The PDK used here is IHP SG13G2 with a modified .lib file: the timing, capacitance and power values were changed, while the .lef, .gds and wire RC files are unchanged. All results below are for the modified .lib, and differ from what the original PDK gives.

==> config.mk <==
export PLATFORM = ihp-sg13g2
export DESIGN_NAME = instr_sequencer
export DESIGN_NICKNAME = d
export VERILOG_FILES = /design/src/rtl/instr_sequencer.sv
export SDC_FILE = /design/constraint.sdc
export NUM_CORES = 1
export LEC_CHECK = 0
export BUFFER_PORTS_ARGS = -buffer_cell sg13g2_buf_1
export CAP_MARGIN = 0
export CORE_MARGIN = 20
export CORE_UTILIZATION = 45
export DETAILED_ROUTE_END_ITERATION = 8
export LIB_FILES = /design/modified/sg13g2_stdcell_typ_1p20V_25C.lib
export PLACE_DENSITY_LB_ADDON = 0.15
export SYNTH_ARGS = -nofsm -noshare
export SYNTH_HDL_FRONTEND = slang
export SYNTH_SLANG_ARGS = --single-unit
==> constraint.sdc <==
create_clock -name clock -period 1.6 [get_ports clock]
set_input_delay 0.24 -clock clock [delete_from_list [all_inputs] [get_ports clock]]
set_output_delay 0.24 -clock clock [all_outputs]
set_load 0.01 [all_outputs]
==> src/rtl/instr_sequencer.sv <==
// ---------------------------------------------------------------------------
// instr_sequencer
//
// Hardwired control unit for the DataPath. It sequences the instruction fetch
// (T0-T2) and the register-to-register ALU execute phase (T3-T5). It also
// handles a memory-ready wait state in T1, run/pause control, NOP, HALT, a
// sticky illegal-opcode flag and a retired-instruction counter.
//
// Ports
//   clock        system clock, rising edge
//   clear        synchronous active-high reset
//   run          continue to the next instruction (sampled leaving IDLE/T3/T5)
//   mem_ready    memory read complete (sampled in T1)
//   ir           latched instruction register from DataPath (valid from T3)
//   PCout..Yin   DataPath control strobes
//   R_in/R_out   one-hot register load / bus-drive enables (R0..R15)
//   alu_op       ALU operation, valid in T4 only, 0 otherwise
//   halted       high while in HALT
//   illegal      sticky undefined-opcode flag
//   instr_count  retired instruction count, wraps modulo 2^CNTW
// ---------------------------------------------------------------------------
module instr_sequencer #(
   parameter int unsigned OPW  = 5,
   parameter int unsigned CNTW = 16
) (
   input  logic            clock,
   input  logic            clear,
   input  logic            run,
   input  logic            mem_ready,
   input  logic [31:0]     ir,
   output logic            PCout,
   output logic            MARin,
   output logic            IncPC,
   output logic            Zlowin,
   output logic            Zlowout,
   output logic            PCin,
   output logic            Read,
   output logic            MDRin,
   output logic            MDRout,
   output logic            IRin,
   output logic            Yin,
   output logic [15:0]     R_in,
   output logic [15:0]     R_out,
   output logic [OPW-1:0]  alu_op,
   output logic            halted,
   output logic            illegal,
   output logic [CNTW-1:0] instr_count
);

   // State encoding
   localparam logic [2:0] StIdle = 3'd0;
   localparam logic [2:0] StT0   = 3'd1;
   localparam logic [2:0] StT1   = 3'd2;
   localparam logic [2:0] StT2   = 3'd3;
   localparam logic [2:0] StT3   = 3'd4;
   localparam logic [2:0] StT4   = 3'd5;
   localparam logic [2:0] StT5   = 3'd6;
   localparam logic [2:0] StHalt = 3'd7;

   // Opcodes. ALU opcodes occupy the contiguous range add..rol.
   localparam logic [OPW-1:0] OpRol  = OPW'(8);
   localparam logic [OPW-1:0] OpNop  = OPW'(26);
   localparam logic [OPW-1:0] OpHalt = OPW'(27);

   logic [2:0]      state_q, state_d;
   logic            illegal_q, illegal_d;
   logic [CNTW-1:0] count_q, count_d;

   // Instruction fields
   logic [OPW-1:0] opc;
   logic [3:0]     ra, rb, rc;
   logic           is_alu, is_nop, is_halt;
   logic           unused_ir;

   assign opc       = ir[31 -: OPW];
   assign ra        = ir[26:23];
   assign rb        = ir[22:19];
   assign rc        = ir[18:15];
   assign unused_ir = ^ir[14:0];

   assign is_alu  = (opc <= OpRol);
   assign is_nop  = (opc == OpNop);
   assign is_halt = (opc == OpHalt);

   // Next-state, sticky flag and counter
   always_comb begin
      state_d   = state_q;
      illegal_d = illegal_q;
      count_d   = count_q;
      case (state_q)
         StIdle: begin
            if (run) state_d = StT0;
         end
         StT0: state_d = StT1;
         StT1: begin
            // Waiting here just repeats an idempotent PC reload from Z.
            if (mem_ready) state_d = StT2;
         end
         StT2: state_d = StT3;
         StT3: begin
            if (is_alu) begin
               state_d = StT4;
            end else if (is_halt) begin
               count_d = count_q + CNTW'(1);
               state_d = StHalt;
            end else begin
               // NOP retires; undefined opcodes behave as NOP but do not retire.
               if (is_nop) count_d = count_q + CNTW'(1);
               else        illegal_d = 1'b1;
               state_d = run ? StT0 : StIdle;
            end
         end
         StT4: state_d = StT5;
         StT5: begin
            count_d = count_q + CNTW'(1);
            state_d = run ? StT0 : StIdle;
         end
         StHalt: state_d = StHalt;
         default: state_d = StIdle;
      endcase
   end

   always_ff @(posedge clock) begin
      if (clear) begin
         state_q   <= StIdle;
         illegal_q <= 1'b0;
         count_q   <= '0;
      end else begin
         state_q   <= state_d;
         illegal_q <= illegal_d;
         count_q   <= count_d;
      end
   end

   // Moore strobe decode. Exactly one bus driver per cycle at most:
   // PCout (T0), Zlowout (T1/T5), MDRout (T2), R_out (T3/T4).
   always_comb begin
      PCout   = 1'b0;
      MARin   = 1'b0;
      IncPC   = 1'b0;
      Zlowin  = 1'b0;
      Zlowout = 1'b0;
      PCin    = 1'b0;
      Read    = 1'b0;
      MDRin   = 1'b0;
      MDRout  = 1'b0;
      IRin    = 1'b0;
      Yin     = 1'b0;
      R_in    = 16'h0000;
      R_out   = 16'h0000;
      alu_op  = '0;
      case (state_q)
         StT0: begin
            PCout  = 1'b1;
            MARin  = 1'b1;
            IncPC  = 1'b1;
            Zlowin = 1'b1;
         end
         StT1: begin
            Zlowout = 1'b1;
            PCin    = 1'b1;
            Read    = 1'b1;
            MDRin   = 1'b1;
         end
         StT2: begin
            MDRout = 1'b1;
            IRin   = 1'b1;
         end
         StT3: begin
            if (is_alu) begin
               R_out = 16'h0001 << rb;
               Yin   = 1'b1;
            end
         end
         StT4: begin
            R_out  = 16'h0001 << rc;
            Zlowin = 1'b1;
            alu_op = opc;
         end
         StT5: begin
            Zlowout = 1'b1;
            R_in    = 16'h0001 << ra;
         end
         default: ;
      endcase
   end

   assign halted      = (state_q == StHalt);
   assign illegal     = illegal_q;
   assign instr_count = count_q;

endmodule

==> ihp-sg13g2_excerpts/config.mk <==
# Excerpt of ihp-sg13g2/config.mk
# The design's config.mk overrides what is set with ?=.
export DONT_USE_CELLS += \
sg13g2_lgcp_1 \
sg13g2_sighold \
sg13g2_slgcp_1 \
sg13g2_dfrbp_2
export MIN_ROUTING_LAYER    ?= Metal2
export MAX_ROUTING_LAYER    ?= Metal5
==> ihp-sg13g2_excerpts/tech.lef <==
# Excerpt of ihp-sg13g2/lef/sg13g2_tech.lef
LAYER Metal1
  TYPE ROUTING ;
  DIRECTION HORIZONTAL ;
  PITCH 0.42 ;
  WIDTH 0.16 ;
END Metal1
LAYER Metal2
  TYPE ROUTING ;
  DIRECTION VERTICAL ;
  PITCH 0.48 ;
  WIDTH 0.20 ;
END Metal2
LAYER Metal3
  TYPE ROUTING ;
  DIRECTION HORIZONTAL ;
  PITCH 0.42 ;
  WIDTH 0.20 ;
END Metal3
LAYER Metal4
  TYPE ROUTING ;
  DIRECTION VERTICAL ;
  PITCH 0.48 ;
  WIDTH 0.20 ;
END Metal4
LAYER Metal5
  TYPE ROUTING ;
  DIRECTION HORIZONTAL ;
  PITCH 0.42 ;
  WIDTH 0.20 ;
END Metal5
# Excerpt of ihp-sg13g2/lef/sg13g2_stdcell.lef
SITE CoreSite
  CLASS CORE ;
  SIZE 0.48 BY 3.78 ;
END CoreSite
==> ihp-sg13g2_excerpts/setRC.tcl <==
# Excerpt of ihp-sg13g2/setRC.tcl
# Resistance in kohm and capacitance in pF, per um of wire. Final timing uses extracted values instead.
set_layer_rc -layer Metal2 -resistance 2.53519E-03 -capacitance 1.69121E-04
set_layer_rc -layer Metal3 -resistance 1.54329E-03 -capacitance 1.82832E-04
set_layer_rc -layer Metal4 -resistance 6.31424E-04 -capacitance 1.66454E-04
set_layer_rc -layer Metal5 -resistance 6.84051E-04 -capacitance 8.57431E-05
set_wire_rc -signal -resistance 2.07259E-03 -capacitance 1.73072E-04
set_wire_rc -clock -resistance 2.48603E-03 -capacitance 1.44812E-04
==> ihp-sg13g2_excerpts/modified/cells.lib <==
/* modified .lib (not the original values) */
/* An excerpt, not the whole library; the values are the modified ones that the flow read. It holds,
   for a selection of cell families, the type with the most instances after synthesis of the first
   run. Some cells of the worst setup path after layout of the first run are included. Some of that
   path's arcs have their delay table, with only the index points near the path's slews and loads.
   Further tables are examples, with their first few index points only. Other cells, attributes and
   tables are omitted. */
/* /design/modified/sg13g2_stdcell_typ_1p20V_25C.lib (modified) */
library (sg13g2_stdcell_typ_1p20V_25C) {
  delay_model : table_lookup;
  capacitive_load_unit (1,pf);
  leakage_power_unit : "1pW";
  time_unit : "1ns";
  voltage_unit : "1V";
  input_threshold_pct_fall : 50;
  input_threshold_pct_rise : 50;
  nom_voltage : 1.2;
  output_threshold_pct_fall : 50;
  output_threshold_pct_rise : 50;
  slew_lower_threshold_pct_fall : 20;
  slew_lower_threshold_pct_rise : 20;
  slew_upper_threshold_pct_fall : 80;
  slew_upper_threshold_pct_rise : 80;
  power_lut_template (POWER_7x7ds1) {
    variable_1 : input_transition_time;
    variable_2 : total_output_net_capacitance;
  }
  lu_table_template (TIMING_DELAY_7x7ds1) {
    variable_1 : input_net_transition;
    variable_2 : total_output_net_capacitance;
  }
  power_lut_template (passive_POWER_7x1ds1) {
    variable_1 : input_transition_time;
  }
  cell (sg13g2_a21oi_1) {
    area : 9.072;
    cell_leakage_power : 105.319;
    pin (Y) {
      direction : "output";
      function : "!((A1*A2)+B1)";
      timing () {
        related_pin : "A1";
        timing_sense : negative_unate;
        timing_type : combinational;
        cell_rise (TIMING_DELAY_7x7ds1) {
          index_1 ("0.0186, 0.0966, 0.174");
          index_2 ("0.001, 0.0234, 0.039");
          values ( \
            "0.0501939, 0.191212, 0.287548", \
            "0.0777331, 0.225943, 0.322732", \
            "0.0928082, 0.255144, 0.353164" \
          );
        }
      }
    }
    pin (A1) {
      direction : "input";
      capacitance : 0.00367698;
      rise_capacitance : 0.00364282;
      fall_capacitance : 0.00371114;
    }
    pin (A2) {
      direction : "input";
      capacitance : 0.00372038;
      rise_capacitance : 0.0037769;
      fall_capacitance : 0.00366386;
    }
    pin (B1) {
      direction : "input";
      capacitance : 0.00351151;
      rise_capacitance : 0.00359754;
      fall_capacitance : 0.0034255;
    }
  }
  cell (sg13g2_and2_1) {
    area : 9.072;
    cell_leakage_power : 90.8226;
    pin (X) {
      direction : "output";
      function : "(A*B)";
      timing () {
        related_pin : "A";
        timing_sense : positive_unate;
        timing_type : combinational;
        cell_rise (TIMING_DELAY_7x7ds1) {
          index_1 ("0.0186, 0.0966, 0.174");
          index_2 ("0.001, 0.0234, 0.039");
          values ( \
            "0.08022, 0.163449, 0.21633", \
            "0.11917, 0.203576, 0.256365", \
            "0.144729, 0.230136, 0.283198" \
          );
        }
      }
    }
    pin (A) {
      direction : "input";
      capacitance : 0.00246628;
      rise_capacitance : 0.00246804;
      fall_capacitance : 0.00246452;
    }
    pin (B) {
      direction : "input";
      capacitance : 0.00246004;
      rise_capacitance : 0.00251181;
      fall_capacitance : 0.00240826;
    }
  }
  cell (sg13g2_buf_1) {
    area : 7.2576;
    cell_leakage_power : 103.698;
    pin (X) {
      direction : "output";
      function : "A";
      timing () {
        related_pin : "A";
        timing_sense : positive_unate;
        timing_type : combinational;
        cell_rise (TIMING_DELAY_7x7ds1) {
          index_1 ("0.0966, 0.174");
          index_2 ("0.001, 0.0234, 0.039");
          values ( \
            "0.0921015, 0.165643, 0.214091", \
            "0.115205, 0.189565, 0.237921" \
          );
        }
      }
    }
    pin (A) {
      direction : "input";
      capacitance : 0.0026029;
      rise_capacitance : 0.00263664;
      fall_capacitance : 0.00256916;
    }
  }
  cell (sg13g2_buf_2) {
    area : 9.072;
    pin (X) {
      direction : "output";
      function : "A";
      timing () {
        related_pin : "A";
        timing_sense : positive_unate;
        timing_type : combinational;
        cell_fall (TIMING_DELAY_7x7ds1) {
          index_1 ("0.0186, 0.0966, 0.174");
          index_2 ("0.001, 0.0468, 0.078");
          values ( \
            "0.0677629, 0.13605, 0.175054", \
            "0.108035, 0.177765, 0.216863", \
            "0.134512, 0.206357, 0.245624" \
          );
        }
      }
    }
    pin (A) {
      direction : "input";
      capacitance : 0.00301215;
      rise_capacitance : 0.00306245;
      fall_capacitance : 0.00296185;
    }
  }
  cell (sg13g2_dfrbpq_1) {
    area : 48.9888;
    cell_leakage_power : 377.782;
    pin (Q) {
      direction : "output";
      function : "IQ";
    }
    pin (CLK) {
      direction : "input";
      capacitance : 0.0034344;
      rise_capacitance : 0.00368199;
      fall_capacitance : 0.00314555;
      internal_power () {
        rise_power (passive_POWER_7x1ds1) {
          index_1 ("0.0186, 0.0966, 0.174");
          values ( \
            "0.00961072, 0.00927463, 0.0092976" \
          );
        }
      }
    }
    pin (D) {
      direction : "input";
      capacitance : 0.00176033;
      rise_capacitance : 0.00174782;
      fall_capacitance : 0.00177285;
    }
    pin (RESET_B) {
      direction : "input";
      capacitance : 0.00630746;
      rise_capacitance : 0.00631977;
      fall_capacitance : 0.00629719;
    }
    ff (IQ,IQN) {
      clear : "RESET_B'";
      clocked_on : "CLK";
      next_state : "D";
    }
  }
  cell (sg13g2_dfrbpq_2) {
    area : 50.8032;
    pin (Q) {
      direction : "output";
      function : "IQ";
      timing () {
        related_pin : "CLK";
        timing_sense : non_unate;
        timing_type : rising_edge;
        cell_fall (TIMING_DELAY_7x7ds1) {
          index_1 ("0.0186, 0.0966");
          index_2 ("0.001, 0.0468");
          values ( \
            "0.161792, 0.222294", \
            "0.198242, 0.258674" \
          );
        }
      }
    }
    pin (CLK) {
      direction : "input";
      capacitance : 0.00344603;
      rise_capacitance : 0.00369405;
      fall_capacitance : 0.00315668;
    }
    pin (D) {
      direction : "input";
      capacitance : 0.00176487;
      rise_capacitance : 0.00175253;
      fall_capacitance : 0.00177722;
    }
    pin (RESET_B) {
      direction : "input";
      capacitance : 0.00636209;
      rise_capacitance : 0.00637494;
      fall_capacitance : 0.00635139;
    }
    ff (IQ,IQN) {
      clear : "RESET_B'";
      clocked_on : "CLK";
      next_state : "D";
    }
  }
  cell (sg13g2_inv_1) {
    area : 5.4432;
    cell_leakage_power : 47.2524;
    pin (Y) {
      direction : "output";
      function : "!(A)";
      timing () {
        related_pin : "A";
        timing_sense : negative_unate;
        timing_type : combinational;
        cell_rise (TIMING_DELAY_7x7ds1) {
          index_1 ("0.0186, 0.0966, 0.174");
          index_2 ("0.001, 0.0234, 0.039");
          values ( \
            "0.0176856, 0.0730113, 0.110198", \
            "0.0342567, 0.109546, 0.148214", \
            "0.042535, 0.138486, 0.181664" \
          );
        }
      }
    }
    pin (A) {
      direction : "input";
      capacitance : 0.00375636;
      rise_capacitance : 0.00382415;
      fall_capacitance : 0.00368858;
    }
  }
  cell (sg13g2_mux2_1) {
    area : 18.144;
    cell_leakage_power : 268.51;
    pin (X) {
      direction : "output";
      function : "(!S*A0)+(S*A1)";
      timing () {
        related_pin : "A0";
        timing_sense : positive_unate;
        timing_type : combinational;
        cell_rise (TIMING_DELAY_7x7ds1) {
          index_1 ("0.0186, 0.0966");
          index_2 ("0.001, 0.0234");
          values ( \
            "0.080873, 0.153164", \
            "0.117227, 0.189858" \
          );
        }
      }
      internal_power () {
        related_pin : "S";
        rise_power (POWER_7x7ds1) {
          index_1 ("0.0186, 0.0966");
          index_2 ("0.001, 0.0234");
          values ( \
            "0.0107106, 0.0111597", \
            "0.0106028, 0.0110291" \
          );
        }
      }
    }
    pin (A0) {
      direction : "input";
      capacitance : 0.00272494;
      rise_capacitance : 0.00276655;
      fall_capacitance : 0.00268332;
    }
    pin (A1) {
      direction : "input";
      capacitance : 0.00282692;
      rise_capacitance : 0.00286836;
      fall_capacitance : 0.00278547;
    }
    pin (S) {
      direction : "input";
      capacitance : 0.0049493;
      rise_capacitance : 0.00499466;
      fall_capacitance : 0.00490395;
    }
  }
  cell (sg13g2_nand2_1) {
    area : 7.2576;
    cell_leakage_power : 92.62;
    pin (Y) {
      direction : "output";
      function : "!(A*B)";
    }
    pin (A) {
      direction : "input";
      capacitance : 0.00300137;
      rise_capacitance : 0.00304475;
      fall_capacitance : 0.00295799;
    }
    pin (B) {
      direction : "input";
      capacitance : 0.00309724;
      rise_capacitance : 0.00321987;
      fall_capacitance : 0.00297461;
    }
  }
  cell (sg13g2_nand2b_2) {
    area : 14.5152;
    pin (Y) {
      direction : "output";
      function : "!(!A_N*B)";
      timing () {
        related_pin : "A_N";
        timing_sense : positive_unate;
        timing_type : combinational;
        cell_fall (TIMING_DELAY_7x7ds1) {
          index_1 ("0.0186, 0.0966");
          index_2 ("0.001, 0.0468, 0.078");
          values ( \
            "0.105267, 0.235291, 0.318717", \
            "0.152984, 0.283289, 0.366822" \
          );
        }
      }
    }
    pin (A_N) {
      direction : "input";
      capacitance : 0.00228767;
      rise_capacitance : 0.00232137;
      fall_capacitance : 0.00225397;
    }
    pin (B) {
      direction : "input";
      capacitance : 0.00584029;
      rise_capacitance : 0.00593672;
      fall_capacitance : 0.00574386;
    }
  }
  cell (sg13g2_nand4_1) {
    area : 10.8864;
    pin (Y) {
      direction : "output";
      function : "!(A*B*C*D)";
      timing () {
        related_pin : "A";
        timing_sense : negative_unate;
        timing_type : combinational;
        cell_fall (TIMING_DELAY_7x7ds1) {
          index_1 ("0.0186, 0.0966, 0.174");
          index_2 ("0.001, 0.0234");
          values ( \
            "0.0714277, 0.295262", \
            "0.104105, 0.336876", \
            "0.127129, 0.378431" \
          );
        }
      }
    }
    pin (A) {
      direction : "input";
      capacitance : 0.00298587;
      rise_capacitance : 0.00301857;
      fall_capacitance : 0.00295316;
    }
    pin (B) {
      direction : "input";
      capacitance : 0.00313075;
      rise_capacitance : 0.00323126;
      fall_capacitance : 0.00303024;
    }
    pin (C) {
      direction : "input";
      capacitance : 0.00315023;
      rise_capacitance : 0.00326396;
      fall_capacitance : 0.00303651;
    }
    pin (D) {
      direction : "input";
      capacitance : 0.00311931;
      rise_capacitance : 0.00324612;
      fall_capacitance : 0.00299252;
    }
  }
  cell (sg13g2_nor2_1) {
    area : 7.2576;
    cell_leakage_power : 60.5342;
    pin (Y) {
      direction : "output";
      function : "!(A+B)";
      internal_power () {
        related_pin : "B";
        rise_power (POWER_7x7ds1) {
          index_1 ("0.0186, 0.0966, 0.174");
          index_2 ("0.001, 0.0234, 0.039");
          values ( \
            "0.00244761, 0.00290542, 0.00290816", \
            "0.00235621, 0.00262787, 0.00266679", \
            "0.00252505, 0.00260363, 0.0026245" \
          );
        }
      }
    }
    pin (A) {
      direction : "input";
      capacitance : 0.00374004;
      rise_capacitance : 0.00370498;
      fall_capacitance : 0.00377509;
    }
    pin (B) {
      direction : "input";
      capacitance : 0.00359044;
      rise_capacitance : 0.00368111;
      fall_capacitance : 0.00349977;
    }
  }
  cell (sg13g2_nor2_2) {
    area : 10.8864;
    pin (Y) {
      direction : "output";
      function : "!(A+B)";
      timing () {
        related_pin : "B";
        timing_sense : negative_unate;
        timing_type : combinational;
        cell_rise (TIMING_DELAY_7x7ds1) {
          index_1 ("0.0186, 0.0966, 0.174");
          index_2 ("0.001, 0.0234, 0.039");
          values ( \
            "0.0366519, 0.117194, 0.17107", \
            "0.0608702, 0.157226, 0.212311", \
            "0.0733323, 0.190703, 0.250661" \
          );
        }
      }
    }
    pin (A) {
      direction : "input";
      capacitance : 0.00713808;
      rise_capacitance : 0.00708185;
      fall_capacitance : 0.00719432;
    }
    pin (B) {
      direction : "input";
      capacitance : 0.00689331;
      rise_capacitance : 0.00707388;
      fall_capacitance : 0.00671274;
    }
  }
  cell (sg13g2_o21ai_1) {
    area : 9.072;
    cell_leakage_power : 120.308;
    pin (Y) {
      direction : "output";
      function : "!((A1+A2)*B1)";
      timing () {
        related_pin : "A2";
        timing_sense : negative_unate;
        timing_type : combinational;
        cell_rise (TIMING_DELAY_7x7ds1) {
          index_1 ("0.0186, 0.0966, 0.174");
          index_2 ("0.001, 0.0234");
          values ( \
            "0.0602383, 0.222855", \
            "0.0905343, 0.259552", \
            "0.111798, 0.295399" \
          );
        }
      }
    }
    pin (A1) {
      direction : "input";
      capacitance : 0.00465274;
      rise_capacitance : 0.00478057;
      fall_capacitance : 0.00452491;
    }
    pin (A2) {
      direction : "input";
      capacitance : 0.00461003;
      rise_capacitance : 0.00486801;
      fall_capacitance : 0.00435205;
    }
    pin (B1) {
      direction : "input";
      capacitance : 0.00442929;
      rise_capacitance : 0.00455348;
      fall_capacitance : 0.0043051;
    }
  }
  cell (sg13g2_or3_1) {
    area : 12.7008;
    cell_leakage_power : 74.373;
    pin (X) {
      direction : "output";
      function : "(A+B+C)";
      timing () {
        related_pin : "A";
        timing_sense : positive_unate;
        timing_type : combinational;
        cell_rise (TIMING_DELAY_7x7ds1) {
          index_1 ("0.0186, 0.0966");
          index_2 ("0.001, 0.0234, 0.039");
          values ( \
            "0.0761766, 0.155992, 0.20757", \
            "0.124422, 0.204703, 0.256233" \
          );
        }
      }
    }
    pin (A) {
      direction : "input";
      capacitance : 0.00295742;
      rise_capacitance : 0.00296948;
      fall_capacitance : 0.00294537;
    }
    pin (B) {
      direction : "input";
      capacitance : 0.0028815;
      rise_capacitance : 0.00292339;
      fall_capacitance : 0.0028396;
    }
    pin (C) {
      direction : "input";
      capacitance : 0.00273951;
      rise_capacitance : 0.0028493;
      fall_capacitance : 0.00262973;
    }
  }
  cell (sg13g2_tiehi) {
    area : 7.2576;
    cell_leakage_power : 61.5501;
    pin (L_HI) {
      direction : "output";
      function : "1";
    }
  }
}
Results with the modified .lib:
# --- The excerpt's cells in the synthesized netlist of the first run ---
synth_cell_usage:
  columns: ["cell_type", "n", "total_area_um2"]
  rows:
  - ["nor2_1", 34, 246.8]
  - ["nand2_1", 22, 159.7]
  - ["o21ai_1", 21, 190.5]
  - ["dfrbpq_1", 20, 979.8]
  - ["mux2_1", 14, 254.0]
  - ["inv_1", 14, 76.2]
  - ["nand4_1", 9, 98.0]
  - ["and2_1", 9, 81.6]
  - ["buf_1", 8, 58.1]
  - ["a21oi_1", 6, 54.4]
  - ["or3_1", 3, 38.1]
  - ["tiehi", 1, 7.3]
  - ["types not in the excerpt (17)", 75, 792.9]
  - ["all cells", 236, 3037.3]

# --- Slew, load and delay along the final worst setup path of the first run ---
# With extracted wires. A load is pins plus wire; the timer also models wire resistance, so a delay can differ from the table's value at that load.
layout_path_start:
  path_kind: "flip-flop to output port"
  launch_clock_arrival_ns: 0.2188
layout_arcs:
  columns: ["cell_type", "pins", "edges", "input_wire_delay_ns", "input_transition_ns", "load_pF", "arc_delay_ns"]
  rows:
  - ["dfrbpq_2", "CLK->Q", "rise->fall", 0.0000, 0.0492, 0.0189, 0.1996]
  - ["nand2b_2", "A_N->Y", "fall->fall", 0.0002, 0.0404, 0.0098, 0.1435]
  - ["buf_2", "A->X", "fall->fall", 0.0002, 0.0643, 0.0094, 0.1040]
  - ["nor2_2", "B->Y", "fall->rise", 0.0002, 0.0316, 0.0241, 0.1262]
  - ["nand4_1", "A->Y", "rise->fall", 0.0003, 0.1356, 0.0070, 0.1809]
  - ["buf_2", "A->X", "fall->fall", 0.0001, 0.1551, 0.0237, 0.1632]
  - ["o21ai_1", "A2->Y", "fall->rise", 0.0003, 0.0571, 0.0045, 0.1010]
  - ["buf_1", "A->X", "rise->rise", 0.0000, 0.0977, 0.0122, 0.1290]
layout_capture:
  arrival_time_ns: 1.3676
  required_time_ns: 1.3600
  setup_slack_ns: -0.0076

Results with the modified .lib:
==> results of run 1 <==
## sequential cells by signal (all words and copies together), names as in the netlist
name	count
state_q	3
illegal	1
instr_count	16
## metrics by stage
step / power (mW) / setup TNS [ns]
after floorplan: 0.706 / 0
after global placement: 0.752 / 0
after detailed placement: 0.755 / 0
after CTS: 0.998 / -0.0640
after global routing: 1.05 / -2.06
final: 1.00 / -0.0212
## worst register-to-register path, stage delays in order, from the launching register on
cell      delay [ns]
dfrbpq_2        0.20
nand2b_2        0.14
buf_1           0.09
buf_2           0.08
buf_2           0.08
buf_2           0.08
buf_1           0.07
buf_1           0.07
buf_1           0.07
buf_1           0.07
buf_1           0.09
buf_2           0.11
buf_8           0.09
or3_1           0.16
a21oi_1         0.08
## Yosys cell counts
cell type      count
and2_1             9
nor2b_1           19
buf_8              1
a22oi_1            1
mux2_1            14
buf_4              2
nand2_1           22
inv_1             14
nor2_1            34
a221oi_1           1
nor4_1             6
a21oi_1            6
buf_1              8
nand3b_1           4
nor2b_2            1
nor4_2             2
a21oi_2            1
nor3_1            17
and3_1             1
nand4_1            9
nand2b_1           6
tiehi              1
or3_1              3
dfrbpq_1          20
or2_1              2
or3_2              1
nand3_1            8
o21ai_1           21
dlygate4sd2_1      2
## repair_timing
item,CTS,global route
setup buffers,15,6
gates resized for setup,12,42
setup endpoints to repair,23,33
pin swaps,5,17
## cell type report
| cell class | count | area [sq um] | area share [%] |
|---|---|---|---|
| multi-input combinational | 188 | 1920 | 45.5 |
| sequential | 20 | 985 | 23.4 |
| timing repair buffer | 128 | 1020 | 24.2 |
| tie | 20 | 145 | 3.44 |
| clock buffer | 5 | 72.6 | 1.72 |
| inverter | 14 | 76.2 | 1.81 |
## layer usage
metal	vias to the layer above	track usage [%]
Metal5	-	0
Metal4	0	0.293
Metal3	33	10.7
Metal2	835	19.5
Metal1	1078	-
## worst max-delay path by stage
| stage | startpoint | to | slack [ns] | cells past startpoint |
|---|---|---|---|---|
| after floorplan | ir[28] | R_out[12] | 0.15 | 4 |
| after global placement | state_q[0] | R_out[4] | 0.05 | 6 |
| after detailed placement | state_q[0] | R_out[9] | 0.01 | 6 |
| after CTS | state_q[1] | R_in[4] | -0.03 | 5 |
| after global routing | state_q[0] | R_out[5] | -0.14 | 7 |
| final | state_q[0] | R_out[13] | -0.008 | 7 |
## power groups by stage
| stage | clock network [mW] | logic [mW] | registers, mW |
|---|---|---|---|
| after floorplan | 0 | 0.0991 | 0.606 |
| after global placement | 0 | 0.141 | 0.611 |
| after detailed placement | 0 | 0.144 | 0.611 |
| after CTS | 0.243 | 0.152 | 0.604 |
| after global routing | 0.261 | 0.184 | 0.603 |
| final | 0.235 | 0.166 | 0.603 |
## logic make-up after synthesis
logic type | synth area share [%]
AOI/OAI and AO/OA | 9.38
buffers and inverters | 7.11
and+or+nand+nor | 42.7
other | 0.239
muxes | 8.36
DFF | 32.3
==> results.toml, run 1 <==
[sta]
worst_hold_slack_ns = 0.292
drv_fanout = 0
timing.slew.headroom_pct = 91.1
finalMaxSlewViolations = 0
period_share_pct = 100
setup_ws_ns = -0.00763
period_needed_ns = 1.61
rsz0062_at_grt = "yes"
hold_viol_final = 0
fmax_ghz = 0.622
fin_skew_ns = 0.00488
worst_pin_slew_ns = 0.224
setup_violations = 4

[die]
rows = 21
die_w_um = 122
die_h_um = 122
nWellTaps = 0
die_area_sq_mm = 0.0149
io_pins = 102
core_area_sq_mm = 0.00648
initial_utilization_pct = 46.9

[yosys]
synthTopCellsByArea = "dfrbpq_1 (32%), mux2_1 (8.4%), nor2_1 (8.1%)"
synthCells = 236
synth_area_per_cell_sq_um = 12.9
yosysSeqAreaShare_pct = 32.3
yosysTopAreaCell = "dfrbpq_1"
synth_cell_types = 29
yosysWarnings = 1
ys_ff_latch = 20
syn_area_sq_mm = 0.00304
synth_top_cell_area_share_pct = 32.3

[power]
power.share.switching_pct = 23.3
switching_power_uw = 234
powerDensity_mw_per_mm2 = 238
vdd_drop_max_v = 0.00248
p_clk_share_pct = 23.4
leakagePower_nw = 154
seq_power_share_pct = 60.0
p_comb_share_pct = 16.5
internal_power_uw = 770

[layout]
final_cell_area_sq_mm = 0.00422
diodes = 0
drive_above_1_share_pct = 18.1
instances_no_fill = 375
area_delta_synth_final_pct = 38.9
final_util_pct = 65.1
layout_commonest_cell = "buf_1"
fill_cells = 377
nNetsFinal = 413
layout_common_cells = "buf_1 (89), buf_2 (37), nor2_1 (29)"

[worst_setup_path]
critPathBufInv = 3
worstPathCellList = "nand2b_2 -> buf_2 -> nor2_2 -> nand4_1 -> buf_2 -> o21ai_1 -> buf_1"
cp_slowest_stage_delay_ns = 0.20
worst-path-max-fanout = 6
worstSetupStartpointType = "flop"
worstPathRequired_ns = 1.36
reg2reg_slack_ns = 0.01
path_class = "flop to primary output"
critPathTopFamily = "simple AND/OR/NAND/NOR gates"
cp_slowest_cell = "dfrbpq_2"
crit_top_cell = "buf_2"
timing.rr.start = "state_q[0]"
worstSetupEndpointType = "primary output"
cp.arrival_ns = 1.37
r2r-end = "instr_count[0]"
ff2ff_path_depth = 14

[drt]
routed_via_density = 5.19
dr_total_vias = 1946
antenna_left = 0
routed_wl_um = 7710
dr_wl_metal3_um = 3120
top_layer_used = "Metal4"
first_pass_iters = 4
routedWlPerCell_um = 20.6
drt-metal2-wl_um = 4420
drtIter0Drc = 94
wl_metal4_um = 172
drc = 0

[outcome]
violations = "negative setup slack"
status = "complete, but fails checks"

[place]
gp_congestion = 0.570
dp_cells = 350
dpl_worst_slack_ns = 0.0107
placed_area_sq_mm = 0.00382
hpwl_um = 6110
io_buffers = 86

[run]
drv_cap = 0

[clock_tree]
cts_num_sinks = 20
clkSlewWorstSetupHoldPaths_ns = 0.05
root_buffer = "buf_4"
cts_max_path_buffers = 2
tritoncts = "done"
htreeDepth = 2
ctsHoldBuffers = 0
cts_buffers = 5
clock_latency_ns = 0.22

[global_route]
grt_use_total_pct = 7.34
grt_pass1_vias = 1989
grt_max_degree = 9
grt_overflow = 0
grt_pass1_wl_um = 12300
antenna_found_initial = 0

[hold_path]
hp-class = "input pin to flop"
min_from = "run"
min_to = "state_q[0]"
hold_depth = 3
(Power assumes the default switching activity.)
==> run 2: changes to the inputs <==
- ABC_AREA: default -> 1
Results with the modified .lib:
==> run 2 against run 1 <==
Against the previous run: the flow still finishes with violations (negative setup slack); non-clock buffer count is 3 lower; synthesized cell count is 2.1% lower; die area is 6.0% lower; sequential cell count stayed put; sequential power is 4.5% higher; critical endpoint is now R_out[11]; combinational power is 51% higher.
==> results.toml, run 2 <==
[outcome]
status = "complete, but fails checks"
violations = "negative setup slack"

[yosys]
yosysTopAreaCell = "dfrbpq_1"
synthTopCellsByArea = "dfrbpq_1 (35%), nor2_1 (8.4%), nand3_1 (6.9%)"
yosysSeqAreaShare_pct = 35.4
synth_common_cells = "inv_1 (33), nor2_1 (32), nand3_1 (21)"
synth_ff_type = "dfrbpq_1"
synth_area_per_cell_sq_um = 12.0
ys_ff_latch = 20
synth_top_cell_area_share_pct = 35.4
yosysWarnings = 1
syn_area_sq_mm = 0.00277
synthCells = 231
synth_cell_types = 26
synth_most_common_cell = "inv_1"

[layout]
layout_commonest_cell = "buf_1"
area_delta_synth_final_pct = 41.8
final_cell_area_sq_mm = 0.00393
drive_above_1_share_pct = 14.2
largest_reg_flops = 16
layout_common_cells = "buf_1 (100), inv_1 (31), nor2_1 (28)"
instances_no_fill = 366
diodes = 0
nNetsFinal = 404

[place]
dp_cells = 341
gp_congestion = 0.551
hpwl_um = 5900
io_buffers = 86
placed_area_sq_mm = 0.00357

[die]
rows = 20
nWellTaps = 0
io_pins = 102
core_area_sq_mm = 0.00591
die_w_um = 118
die_h_um = 118
initial_utilization_pct = 46.8
die_area_sq_mm = 0.0140

[run]
drv_cap = 0

[drt]
drtIter0Drc = 155
first_pass_iters = 4
antenna_left = 0
routed_wl_um = 7340
routed_via_density = 5.12
drc = 0
routedWlPerCell_um = 20.1
dr_total_vias = 1874

[global_route]
grt_overflow = 0
antenna_found_initial = 0
grt_use_total_pct = 7.21
grt_max_degree = 9
grt_pass1_vias = 1828
grt_pass1_wl_um = 11400

[hold_path]
hp-class = "input pin to flop"
hold_depth = 3
min_to = "state_q[1]"
min_from = "ir[27]"

[power]
switching_power_uw = 308
p_comb_share_pct = 22.4
p_clk_share_pct = 21.1
internal_power_uw = 807
vdd_drop_max_v = 0.00293
seq_power_share_pct = 56.5
power.share.switching_pct = 27.6
powerDensity_mw_per_mm2 = 284
leakagePower_nw = 136

[worst_setup_path]
cp_slowest_cell = "dfrbpq_2"
cp_slowest_stage_delay_ns = 0.23
timing.rr.start = "state_q[2]"
cp.arrival_ns = 1.40
worstSetupEndpointType = "primary output"
path_class = "flop to primary output"
worst-path-max-fanout = 8
ff2ff_path_depth = 16
worstPathRequired_ns = 1.36
worstPathCellList = "inv_4 -> nor2_2 -> inv_2 -> nor2_2 -> nand2_2 -> buf_2 -> inv_4 -> buf_8 -> nand4_1 -> o21ai_1 -> buf_2"
r2r-end = "state_q[2]"
reg2reg_slack_ns = 0.08
worstSetupStartpointType = "flop"

[clock_tree]
clock_latency_ns = 0.22
tritoncts = "done"
cts_buffers = 5
cts_num_sinks = 20
htreeDepth = 2
cts_max_path_buffers = 2
clkSlewWorstSetupHoldPaths_ns = 0.05
root_buffer = "buf_4"

[sta]
hold_viol_final = 0
worst_pin_slew_ns = 0.233
setup_ws_ns = -0.0351
period_needed_ns = 1.64
period_share_pct = 102
setup_violations = 5
finalMaxSlewViolations = 0
fin_skew_ns = 0.00448
drv_fanout = 0
rsz0062_at_grt = "yes"
fmax_ghz = 0.612
timing.slew.headroom_pct = 90.7
[run 2: changes by cell type in the layout (fill, tap and decap cells not counted), moves of 6 or more]
cell,change
buf_2,-16
and2_1,-7
nor4_1,+10
mux2_1,-14
buf_1,+11
nor3_1,+6
nor3_2,-6
inv_1,+17
nand3_1,+13
nand2_1,-6
nor2b_1,-14
[run 2: what timing repair did]
action                                 CTS  global route
setup endpoints to repair               17            32
hold buffers                             0             0
endpoints found under the hold margin    0             0
resized for setup                       10            31
setup buffers                           11            11
pin swaps                                2             5
[run 2: worst max-delay path by stage]
stage                from         endpoint  cells past startpoint
4_1_cts        state_q[0]        R_out[11]                      8
5_1_grt        state_q[2]        R_out[11]                     11
2_1_floorplan  state_q[0]        R_out[14]                      6
3_5_place_dp       ir[29]  instr_count[15]                      9
3_3_place_gp       ir[29]  instr_count[15]                      9
6_report       state_q[2]        R_out[11]                     11
[run 2: cell families after synthesis]
family,after synthesis,synth area share (%)
AOI/OAI and AO/OA,25,8.39
DFF,20,35.4
buffers and inverters,49,10.9
xor gates and xnor gates,2,1.05
other,1,0.262
and+or+nand+nor,134,44.0
[run 2: power by group through the flow]
| stage | sequential, mW | clock [mW] | combinational, mW |
|---|---|---|---|
| after floorplan | 0.632 | 0 | 0.146 |
| after global placement | 0.634 | 0 | 0.212 |
| after detailed placement | 0.634 | 0 | 0.216 |
| after CTS | 0.628 | 0.243 | 0.223 |
| after global routing | 0.632 | 0.260 | 0.277 |
| final | 0.630 | 0.235 | 0.250 |
[run 2: metrics by stage]
| stage | setup TNS [ns] | setup WS (ns) | utilization [%] | total power, mW | hold slack [ns] |
|---|---|---|---|---|---|
| after floorplan | 0 | 0.179 | - | 0.778 | 0.298 |
| after global placement | -0.00515 | -0.00515 | 60.3 | 0.846 | 0.291 |
| after detailed placement | -0.0455 | -0.0284 | 60.3 | 0.850 | 0.288 |
| after CTS | 0 | 0.00504 | 63.7 | 1.09 | 0.261 |
| after global routing | -1.43 | -0.143 | 66.4 | 1.17 | 0.300 |
| final | -0.0542 | -0.0351 | 66.4 | 1.12 | 0.277 |
[run 2: final cells by class]
cell class | instances | area [sq um]
multi-input combinational | 161 | 1530
fill | 340 | 1990
clock buffer | 5 | 72.6
sequential | 20 | 982
inverter | 35 | 209
timing repair buffer | 125 | 992
tie | 20 | 145
[run 2: layer usage]
| layer | global-route usage, % | vias up | wire [um] |
|---|---|---|---|
| Metal4 | 0.137 | 0 | 145 |
| Metal5 | 0 | - | 0 |
| Metal2 | 18.5 | 794 | 4080 |
| Metal3 | 11.1 | 35 | 3120 |
| Metal1 | - | 1045 | - |
[run 2: worst max-delay path: cells and delay by family (launching register included)]
family	cells	cell delay [ns]
AO/OA/AOI/OAI	1	0.09
buffers and inverters	6	0.46
flip-flops	1	0.23
AND/OR/NAND/NOR	4	0.40
